<file path="src/rtl/rc4_pkg.sv">
// Shared RC4 types: S-box byte type, S-box depth and the key-scheduling FSM states.
// The S-box fill and keystream blocks use the same definitions.
package rc4_pkg;

    typedef logic [7:0] byte_t;

    localparam int SBOX_DEPTH = 256;

    typedef enum logic [2:0] {
        IDLE   = 3'd0,
        RD_I   = 3'd1,
        CALC_J = 3'd2,
        RD_J   = 3'd3,
        WR_J   = 3'd4,
        WR_I   = 3'd5,
        DONE   = 3'd6
    } ksa_state_t;

endpackage

</file>
<file path="src/rtl/rc4_key_byte_sel.sv">
// Picks byte kidx out of a KEY_BYTES-wide key; byte 0 is the most significant byte.
module rc4_key_byte_sel
    import rc4_pkg::*;
#(
    parameter int KEY_BYTES = 3,
    localparam int KIDX_W   = (KEY_BYTES > 1) ? $clog2(KEY_BYTES) : 1
) (
    input  logic [KEY_BYTES*8-1:0] key,
    input  logic [KIDX_W-1:0]      kidx,
    output byte_t                  key_byte
);

    // A one-hot style mux avoids a variable part-select on the key.
    always_comb begin
        key_byte = '0;
        for (int k = 0; k < KEY_BYTES; k++) begin
            if (kidx == KIDX_W'(k)) begin
                key_byte = key[(KEY_BYTES-1-k)*8 +: 8];
            end
        end
    end

endmodule

</file>
<file path="src/rtl/rc4_ksa_swap.sv">
// RC4 key-scheduling swap loop over an external single-port S-box RAM.
// Define RC4_KSA_DBG_EN to expose i, j, si and sj on dbg_* ports.
module rc4_ksa_swap
    import rc4_pkg::*;
#(
    parameter int KEY_BYTES  = 3,
    parameter int ITERATIONS = 256,
    parameter int RD_LATENCY = 2
) (
    input  logic                   clk,
    input  logic                   rst_n,
    input  logic                   start,
    input  logic [KEY_BYTES*8-1:0] secret_key,
    input  byte_t                  rd_data,
    output byte_t                  address,
    output byte_t                  data,
    output logic                   wren,
    output logic                   busy,
    output logic                   done
`ifdef RC4_KSA_DBG_EN
    ,
    output byte_t                  dbg_i,
    output byte_t                  dbg_j,
    output byte_t                  dbg_si,
    output byte_t                  dbg_sj
`endif
);

    localparam int KIDX_W = (KEY_BYTES > 1) ? $clog2(KEY_BYTES) : 1;
    localparam int CNT_W  = (ITERATIONS > 1) ? $clog2(ITERATIONS) : 1;
    localparam int WAIT_W = (RD_LATENCY > 1) ? $clog2(RD_LATENCY) : 1;

    ksa_state_t        state_q, state_d;
    byte_t             i_q, i_d;
    byte_t             j_q, j_d;
    byte_t             si_q, si_d;
    byte_t             sj_q, sj_d;
    logic [KIDX_W-1:0] kidx_q, kidx_d;
    logic [CNT_W-1:0]  cnt_q, cnt_d;
    logic [WAIT_W-1:0] wait_q, wait_d;
    byte_t             key_byte;

    rc4_key_byte_sel #(
        .KEY_BYTES (KEY_BYTES)
    ) u_key_sel (
        .key      (secret_key),
        .kidx     (kidx_q),
        .key_byte (key_byte)
    );

    always_ff @(posedge clk or negedge rst_n) begin
        if (!rst_n) begin
            state_q <= IDLE;
            i_q     <= '0;
            j_q     <= '0;
            si_q    <= '0;
            sj_q    <= '0;
            kidx_q  <= '0;
            cnt_q   <= '0;
            wait_q  <= '0;
        end else begin
            state_q <= state_d;
            i_q     <= i_d;
            j_q     <= j_d;
            si_q    <= si_d;
            sj_q    <= sj_d;
            kidx_q  <= kidx_d;
            cnt_q   <= cnt_d;
            wait_q  <= wait_d;
        end
    end

    always_comb begin
        state_d = state_q;
        i_d     = i_q;
        j_d     = j_q;
        si_d    = si_q;
        sj_d    = sj_q;
        kidx_d  = kidx_q;
        cnt_d   = cnt_q;
        wait_d  = wait_q;
        case (state_q)
            IDLE: begin
                if (start) begin
                    i_d     = '0;
                    j_d     = '0;
                    kidx_d  = '0;
                    cnt_d   = '0;
                    wait_d  = '0;
                    state_d = RD_I;
                end
            end
            // Address is held for RD_LATENCY cycles; the RAM output is taken on the last one.
            RD_I: begin
                if (wait_q == WAIT_W'(RD_LATENCY-1)) begin
                    si_d    = rd_data;
                    wait_d  = '0;
                    state_d = CALC_J;
                end else begin
                    wait_d = wait_q + WAIT_W'(1);
                end
            end
            CALC_J: begin
                j_d     = j_q + si_q + key_byte;
                state_d = RD_J;
            end
            RD_J: begin
                if (wait_q == WAIT_W'(RD_LATENCY-1)) begin
                    sj_d    = rd_data;
                    wait_d  = '0;
                    state_d = WR_J;
                end else begin
                    wait_d = wait_q + WAIT_W'(1);
                end
            end
            WR_J: begin
                state_d = WR_I;
            end
            WR_I: begin
                i_d    = i_q + 8'd1;
                kidx_d = (kidx_q == KIDX_W'(KEY_BYTES-1)) ? '0 : kidx_q + KIDX_W'(1);
                if (cnt_q == CNT_W'(ITERATIONS-1)) begin
                    state_d = DONE;
                end else begin
                    cnt_d   = cnt_q + CNT_W'(1);
                    state_d = RD_I;
                end
            end
            DONE: begin
                if (!start) begin
                    state_d = IDLE;
                end
            end
            default: begin
                state_d = IDLE;
            end
        endcase
    end

    // A self-swap (i == j) writes si to the same location twice, leaving S unchanged.
    always_comb begin
        address = i_q;
        data    = '0;
        wren    = 1'b0;
        case (state_q)
            RD_J: begin
                address = j_q;
            end
            WR_J: begin
                address = j_q;
                data    = si_q;
                wren    = 1'b1;
            end
            WR_I: begin
                data = sj_q;
                wren = 1'b1;
            end
            default: begin
                address = i_q;
            end
        endcase
    end

    assign busy = (state_q != IDLE) && (state_q != DONE);
    assign done = (state_q == DONE);

`ifdef RC4_KSA_DBG_EN
    assign dbg_i  = i_q;
    assign dbg_j  = j_q;
    assign dbg_si = si_q;
    assign dbg_sj = sj_q;
`endif

endmodule

</file>
<file path="config.mk">
export PLATFORM = ihp-sg13g2
export DESIGN_NAME = rc4_ksa_swap
export DESIGN_NICKNAME = d
export VERILOG_FILES = /design/src/rtl/rc4_pkg.sv /design/src/rtl/rc4_key_byte_sel.sv /design/src/rtl/rc4_ksa_swap.sv
export SDC_FILE = /design/constraint.sdc
export NUM_CORES = 1
export LEC_CHECK = 0
export ABC_AREA = 1
export ABC_CLOCK_PERIOD_IN_PS = 1600
export BUFFER_PORTS_ARGS = -buffer_cell sg13g2_buf_1
export CORE_MARGIN = 20
export CORE_UTILIZATION = 57
export CTS_BUF_LIST = sg13g2_buf_16
export DETAILED_ROUTE_END_ITERATION = 6
export PLACE_DENSITY_LB_ADDON = 0.15
export SYNTH_ARGS = -nofsm -noshare
export SYNTH_HDL_FRONTEND = slang
export SYNTH_SLANG_ARGS = --single-unit
</file>
<file path="constraint.sdc">
create_clock -name clk -period 1.6 [get_ports clk]
set_input_delay 0.08 -clock clk [delete_from_list [all_inputs] [get_ports clk]]
set_output_delay 0.08 -clock clk [all_outputs]
set_load 0.005 [all_outputs]
</file>
After elaboration in Yosys (flattened, before gate mapping)

Cells that the tools add are included.

Register bits: 46
Input port bits: 35
Output and inout port bits: 19
Logic and storage cells: 69

Add/subtract/negate cells: 6
Equality and inequality tests: 15
Muxes and demuxes: 23
Reductions and logical operators: 17

Operators by type and width:

| operator              | number |
|---|---|
| $pmux W8 S2           | 4 |
| $mux W8               | 6 |
| $pmux W3 S7           | 1 |
| $add A8 B1 Y8 const B | 2 |
| $add A8 B8 Y8         | 2 |
| $mux W3               | 5 |
| $ne A2 B2 Y1 const B  | 5 |
| $reduce_and A2 Y1     | 5 |
| $eq A3 B3 Y1 const B  | 3 |
| $eq A8 B8 Y1 const B  | 1 |
| $eq A3 B2 Y1 const B  | 2 |
| $reduce_bool A2 Y1    | 3 |
| $reduce_or A2 Y1      | 3 |
| $mux W2               | 2 |
| $pmux W2 S2           | 1 |
| $reduce_and A4 Y1     | 1 |
| $eq A3 B1 Y1 const B  | 1 |
| $logic_not A3 Y1      | 1 |
| $mux W1               | 3 |
| $ne A3 B3 Y1 const B  | 1 |
| $reduce_and A3 Y1     | 1 |
| $reduce_bool A3 Y1    | 1 |
| $add A2 B1 Y2 const B | 1 |
| $eq A2 B1 Y1 const B  | 1 |
| 5 further kinds       | 5 |

Logic depth before layout (Yosys ltp)

Gate-level depths: netlist of run 1.

Depth after elaboration: 6
Depth in mapped cells: 19
Mapped depth without buffers: 19

By module

From an unflattened synthesis of run 1, not the netlist that was laid out.

Cells, all modules: 390
Area total of the unflattened synthesis: 5089.2 um^2

Modules (own cells, without submodules):

| module           | times used | cells each | area each (um^2) | sequential area each (um^2) |
|---|---|---|---|---|
| rc4_ksa_swap     | 1          | 353        | 4784.4           | 2253.5 |
| rc4_key_byte_sel | 1          | 37         | 304.8            | 0.0 |

Worst setup path after synthesis of run 1

Ideal clock, no wire load.

Kind: reg-to-reg
Start: register kidx_q[0]
End: register j_q[7]
Setup time: 0.120 ns
Arrival time: 1.314 ns
Required time: 1.480 ns
Slack: 0.166 ns
Cell stages (with the launch flop): 20
Path buffers: 0
Clock period less this slack: 1.434 ns
Cells stage by stage: dfrbpq_1 > inv_1 > nor2_2 > nand2_1 > nand3_1 > nand2_1 > nand2_1 > nand2_2 > o21ai_1 > nand2_2 > nand2_2 > nand2_2 > nand2_2 > nand2_2 > nand2_2 > nand2_2 > nand2_1 > nand2_1 > nand3_1 > nand2_1

Longest elaborated chain between the ends: 6
Elaborated cells on any way between the ends: 8
Classes of those cells: add/sub: 1; eq/ne: 2; mux: 4; reduce/logical: 1

Ends and longest elaborated chain:

| element                | RTL line               | source |
|---|---|---|
| start, declared        | rc4_ksa_swap.sv:38     | `logic [KIDX_W-1:0] kidx_q, kidx_d;` |
| start signal, assigned | rc4_ksa_swap.sv:67     | `kidx_q <= kidx_d;` |
| $logic_not A2 Y1       | rc4_key_byte_sel.sv:17 | `if (kidx == KIDX_W'(k)) begin` |
| $mux W8 (2 in a row)   | rc4_key_byte_sel.sv:17 |  |
| $mux W8 (*)            | rc4_key_byte_sel.sv:17 |  |
| $add A8 B8 Y8 (*)      | rc4_ksa_swap.sv:104    | `j_d = j_q + si_q + key_byte;` |
| $pmux W8 S2 (*)        | rc4_ksa_swap.sv:82     | `case (state_q)` |
| end signal, assigned   | rc4_ksa_swap.sv:64     | `j_q <= j_d;` |
| end, declared          | rc4_ksa_swap.sv:35     | `byte_t j_q, j_d;` |

Every way passes the cells marked *; elsewhere a longest branch is shown, timed or not.
A chain may end at the register's enable or synchronous reset.

Worst setup path in the final report of run 1

Same ends and word-level chain as after synthesis.

==> results of run 1 <==
power groups by stage:
stage                     clock network [mW]  registers (mW)  logic [mW]
after detailed placement                   0            2.39        2.16
after global placement                     0            2.38        2.11
final                                   1.18            2.38        2.42
after floorplan                            0            2.32        1.69
after global routing                    1.23            2.41        2.71
after CTS                               1.19            2.38        2.17
metal layers:
layer	part of all wire [%]	track usage, %
Metal5	0	0
Metal4	2.6	0
Metal3	43	12.4
Metal2	54	19.3
critical path, stage by stage (launching register included):
cell and delay, ps:
dfrbpq_2 230, inv_2 60, nor2_2 100, buf_1 110, a22oi_1 70, o21ai_1 90, xnor2_1 180, xnor2_1 170
nand2_2 90, nand2_2 50, nand2_2 60, nand2_2 40, nand2_2 60, nand2_1 40, nand2_1 50, nand3_1 40
nand2_1 40
area by class of cell:
cell class,count,area share [%]
clock buffers,9,6.61
clock inverters,2,0.176
inverters,70,6.35
multi-input cells,264,38.8
flip-flops and latches,46,36.6
repair buffers,97,11.5
cells in the final DEF, fill, tap and decap left out, drive strengths merged:
| master | Yosys | final |
|---|---|---|
| a21oi | 10 | 10 |
| a22oi | 9 | 9 |
| and2 | 1 | 1 |
| nor3 | 8 | 8 |
| a221oi | 1 | 1 |
| nand3 | 17 | 17 |
| nand2b | 9 | 9 |
| dfrbpq | 46 | 46 |
| nor2b | 2 | 2 |
| xnor2 | 7 | 7 |
| xor2 | 11 | 11 |
| nand2 | 94 | 94 |
| mux2 | 1 | 1 |
| buf | 5 | 106 |
| nor2 | 26 | 26 |
| o21ai | 67 | 67 |
| nand4 | 1 | 1 |
| inv | 70 | 72 |
logic make-up after synthesis:
family,after synthesis,share of synthesized area [%]
AND/OR/NAND/NOR,158,25.2
buffers and inverters,75,8.36
XOR/XNOR,18,5.19
flip-flops,46,44.8
multiplexers,1,0.361
AO/OA/AOI/OAI,87,16.1
path summary, 6_finish.rpt:
| kind | end | cells after the start | start |
|---|---|---|---|
| hold reg to reg | sj_q[4] | 2 | sj_q[4] |
| max in group asynchronous | si_q[5] | 3 | rst_n |
| min in group asynchronous | state_q[2] | 1 | rst_n |
| hold / removal | si_q[5] | 3 | rd_data[5] |
| setup / recovery | j_q[7] | 16 | kidx_q[0] |
| setup reg to reg | j_q[7] | 16 | kidx_q[0] |
sequential cells by signal (all words and copies together), names as in the netlist:
| signal | flops |
|---|---|
| kidx_q | 2 |
| sj_q | 8 |
| si_q | 8 |
| j_q | 8 |
| state_q | 3 |
| wait_q | 1 |
| i_q | 8 |
| cnt_q | 8 |
through the flow:
stage / setup TNS, ps / hold WS [ps] / setup WS [ps] / std cells / instance area (um^2)
floorplan: 0 / 177 / 166 / 385 / 5030
global placement: 0 / 269 / 68.7 / 455 / 5540
detailed placement: 0 / 274 / 13.6 / 455 / 5540
CTS: 0 / 99.6 / 14.0 / 466 / 5970
global route: -311 / 109 / -118 / 488 / 6170
finish: 0 / 107 / 16.0 / 488 / 6170
what timing repair did:
item                                    CTS  global route
gates resized for setup                   1            15
setup buffers                             0            22
pin swaps                                 0            15
endpoints found under the setup margin    1            11
==> impl_metrics.json, run 1 <==
{
  "outcome": "complete, no violations",
  "synth_cells": 385,
  "finalClockSkew_ps": 5.19,
  "syn_area_um2": 5030,
  "ys_warn_count": 1,
  "final-max-slew-violation-count": 0,
  "syn-num-nets": 420,
  "synth.area.top_cells": "dfrbpq_1 (45%), nand2_1 (12%), o21ai_1 (12%)",
  "place.port_buffers": 53,
  "post-route-util_pct": 72.7,
  "overflow": 0,
  "die_area_um2": 17900,
  "hpwl_um": 7900,
  "p_leak_nw": 178,
  "diodes": 0,
  "holdCritPathClass": "in2reg",
  "cts_inserted_buffers": 9,
  "grt_pass1_vias": 2574,
  "wl_per_cell_um": 20.8,
  "taps": 0,
  "die_w_um": 134,
  "cp.required_ps": 1640,
  "final.min_clock_period_ps": 1580,
  "tightest_slew_ps": 236,
  "ys_ff_latch": 46,
  "wl_um": 10200,
  "ant_nets": 0,
  "rows": 24,
  "cts_root_buf": "buf_16",
  "fin_crit_sh_pct": 99.0,
  "grt_pass1_wl_um": 15400,
  "multiInputGateArea_um2": 2400,
  "routed-via-count": 2680,
  "drc": 0,
  "routed-wl-metal3_um": 4370,
  "intPower_mw": 3.97,
  "drt_pre_antenna_iters": 4,
  "gp_congestion": 0.498,
  "numClockSinks": 46,
  "htreeDepth": 3,
  "ys.flop_type": "dfrbpq_1",
  "areaGrowthSynthToFinish_pct": 22.7,
  "clkLatencyLatePin_ps": 160,
  "p_total_mw": 5.98,
  "ff2ff_setup_slack_ps": 20,
  "critPathLaunchType": "register",
  "core_area_um2": 8490,
  "syn_area_per_cell_um2": 13.1,
  "p_clk_share_pct": 19.6,
  "start_util_pct": 59.3,
  "cp-end-kind": "register",
  "rsz0062_at_grt": "yes",
  "p_sw_mw": 2.02,
  "clk_pin_slew_ps": 20,
  "max_slew_margin_pct": 90.6,
  "drv_fanout": 0,
  "synth_most_common_cell": "nand2_1",
  "seqCellArea_um2": 2260,
  "yosysTopAreaCell": "dfrbpq_1",
  "finalSetupViolCount": 0,
  "dieHeight_um": 134,
  "crit_fanout": 7,
  "cts_tree": "built",
  "powerDensity_nw_per_um2": 969,
  "ios": 54,
  "wl_metal4_um": 263,
  "wl_metal2_um": 5540,
  "dr.first_iter.drc_count": 169,
  "synth_common_cells": "nand2_1 (84), inv_1 (68), o21ai_1 (67)",
  "path_class": "reg2reg",
  "hold_buffers": 0,
  "clockBufferDepth": 2,
  "antenna_found_initial": 0,
  "final_net_count": 523,
  "vdd_drop_max_mv": 23.5,
  "viasPerCell": 5.49,
  "drv_cap": 0,
  "seq_power_share_pct": 39.8,
  "seq_area_frac_synth_pct": 44.8,
  "fillers": 420,
  "netlist.area_leader.share_pct": 44.8,
  "grt_start_max_net_pins": 9,
  "yosysUniqueCellTypes": 21,
  "p_comb_share_pct": 40.5,
  "report.final.hold_viol_count": 0,
  "layout-drive-gt1-share_pct": 8.61,
  "grt_use_total_pct": 7.73,
  "sw_frac_of_total_pct": 33.7,
  "worstPathArrival_ps": 1630,
  "fmax_ghz": 0.631
}
No activity file was read; power rests on OpenSTA's default activity.
==> inputs of run 2 (changes only) <==
--- a/config.mk
+++ b/config.mk
@@ -12,6 +12,7 @@
 export CORE_UTILIZATION = 57
 export CTS_BUF_LIST = sg13g2_buf_16
 export DETAILED_ROUTE_END_ITERATION = 6
+export GPL_TIMING_DRIVEN = 0
 export PLACE_DENSITY_LB_ADDON = 0.15
 export SYNTH_ARGS = -nofsm -noshare
 export SYNTH_HDL_FRONTEND = slang
==> run 2 against run 1 <==
Hold slack improved by 0.73 ps. Critical path depth up 1. Final area increased by 1.6%. Non-clock buffer count up 9. Routed wire length is 6.5% higher. Die area unchanged. Maximum frequency decreased by 2.3%. Register-to-register slack got worse by 40 ps. Worst setup slack worse by 38 ps. Critical endpoint is now j_q[6]. Sequential share of layout area shrank 0.56 points. Combinational power grew 7%. Sequential power barely moved. Highest routed layer unchanged. The run now ends with setup timing unresolved.
==> impl_metrics.json, run 2 (same netlist as run 1, synthesis figures left out) <==
{
  "wl_um": 10800,
  "viasPerCell": 5.67,
  "layout_common_cells": "buf_1 (100), nand2_1 (74), inv_1 (67), o21ai_1 (67), dfrbpq_1 (44)",
  "timing.final.ws_setup_ps": -21.8,
  "htreeDepth": 3,
  "r2r_cells": 17,
  "seqCellArea_um2": 2260,
  "fin_crit_sh_pct": 101,
  "violations": "setup timing",
  "r2r-end": "j_q[6]",
  "fillers": 422,
  "tightest_slew_ps": 260,
  "p_total_mw": 6.18,
  "dr.first_iter.drc_count": 223,
  "multiInputGateArea_um2": 2410,
  "clk_pin_slew_ps": 20,
  "core_area_um2": 8490,
  "hold_buffers": 0,
  "drv_fanout": 0,
  "place.port_buffers": 53,
  "gp_congestion": 0.496,
  "final-max-slew-violation-count": 0,
  "numClockSinks": 46,
  "finalClockSkew_ps": 3.26,
  "drc": 0,
  "cts_tree": "built",
  "cp.required_ps": 1630,
  "ant_nets": 0,
  "wl_per_cell_um": 21.8,
  "ios": 54,
  "hold_path_depth": 3,
  "clkLatencyLatePin_ps": 160,
  "drv_cap": 0,
  "overflow": 0,
  "max_slew_margin_pct": 89.6,
  "rows": 24,
  "slowest_stage": "dfrbpq_2",
  "dieHeight_um": 134,
  "cts_inserted_buffers": 9,
  "final_common_cell": "buf_1",
  "powerDensity_nw_per_um2": 985,
  "finalSetupViolCount": 1,
  "antenna_found_initial": 0,
  "crit_path_frequent_cell": "nand2_2",
  "rsz0062_at_grt": "yes",
  "path_class": "reg2reg",
  "cp_slowest_stage_delay_ps": 220,
  "holdCritPathClass": "in2reg",
  "grt_pass1_vias": 2646,
  "worstPathArrival_ps": 1650,
  "p_leak_nw": 173,
  "dpl_cell_area_um2": 5520,
  "die_area_um2": 17900,
  "clockBufferDepth": 2,
  "worstPathCellList": "inv_4 > nor2_2 > buf_1 > nand2_2 > nand2_2 > xnor2_1 > xnor2_1 > nand2_2 > nand2_2 > nand2_2 > nand2_2 > nand2_2 > nand2_2 > buf_1 > o21ai_1 > nand2b_1 > o21ai_1",
  "cp-end-kind": "register",
  "min_to": "sj_q[5]",
  "diodes": 0,
  "drt_pre_antenna_iters": 4,
  "ff2ff_setup_slack_ps": -20,
  "die_w_um": 134,
  "areaGrowthSynthToFinish_pct": 24.6,
  "critPathLaunchType": "register",
  "final.min_clock_period_ps": 1620,
  "final_net_count": 532,
  "hpwl_um": 8170,
  "routed-via-count": 2817,
  "final_cell_area_um2": 6270,
  "r2r-start": "kidx_q[1]",
  "cts_root_buf": "buf_16",
  "hold_start": "rd_data[5]",
  "outcome": "finished with violations",
  "grt_pass1_wl_um": 16600,
  "report.final.hold_viol_count": 0,
  "start_util_pct": 59.3,
  "grt_use_total_pct": 8.31,
  "fmax_ghz": 0.617,
  "layout-drive-gt1-share_pct": 9.86,
  "grt_start_max_net_pins": 9,
  "taps": 0,
  "crit_fanout": 5,
  "vdd_drop_max_mv": 12.7
}
==> run 2: changes by cell type in the layout (fill, tap and decap cells not counted), moves of 3 or more <==
cell,before,now
nand2_2,15,20
buf_2,2,5
nor2_1,16,19
nand2_1,79,74
nor2_2,10,7
buf_1,95,100
==> run 2: metal layers <==
layer	up-vias	track usage [%]	routed length, um
Metal5	-	0	0
Metal4	0	0.0268	655
Metal3	88	11.9	4430
Metal2	1243	22.7	5750
Metal1	1486	-	-
==> run 2: layout make-up <==
type | count | area share [%]
Buffer | 5 | 0.579
Inverter | 70 | 6.28
Clock inverter | 2 | 0.174
Sequential cell | 46 | 36.0
Clock buffer | 9 | 6.51
Multi-Input combinational cell | 264 | 38.4
Timing Repair Buffer | 101 | 12.1
==> run 2: what timing repair did <==
item                                    in CTS  in global routing
gates resized for setup                      9                 18
setup buffers                                2                 34
pin swaps                                    2                 19
endpoints found under the setup margin      15                 20
==> run 2: stage by stage <==
step | setup TNS, ps | hold slack, ps | cells | utilization, % | setup WS (ps)
final | -21.8 | 108 | 497 | 73.8 | -21.8
after global routing | -392 | 113 | 497 | 73.8 | -159
after CTS | 0 | 97.8 | 465 | 70.5 | 4.30
after detailed placement | -154 | 272 | 452 | 65.0 | -101
after global placement | -15.2 | 268 | 438 | 63.8 | -15.2
after floorplan | 0 | 177 | 385 | - | 166
==> run 2: power by group <==
part           total (mW)  internal [mW]  switching [mW]
Combinational        2.60           1.09            1.51
Clock                1.18          0.820           0.355
Sequential           2.40           2.16           0.240
Total                6.18           4.07            2.10
==> run 2: critical path: cells and delay by family (launching register included) <==
kind	cells	cell delay, ps
AO/OA/AOI/OAI	2	90
XOR/XNOR	2	270
buffers and inverters	3	230
flip-flops	1	220
AND/OR/NAND/NOR	10	660
==> run 2: worst max path at each step <==
stage	startpoint	end	slack, ps	cells after the start
after floorplan	kidx_q[0]	j_q[7]	170	19
after global placement	state_q[2]	state_q[0]	-20	10
after detailed placement	kidx_q[0]	j_q[7]	-100	18
after CTS	kidx_q[1]	j_q[7]	4	18
after global routing	kidx_q[1]	j_q[7]	-160	17
final	kidx_q[1]	j_q[6]	-20	17
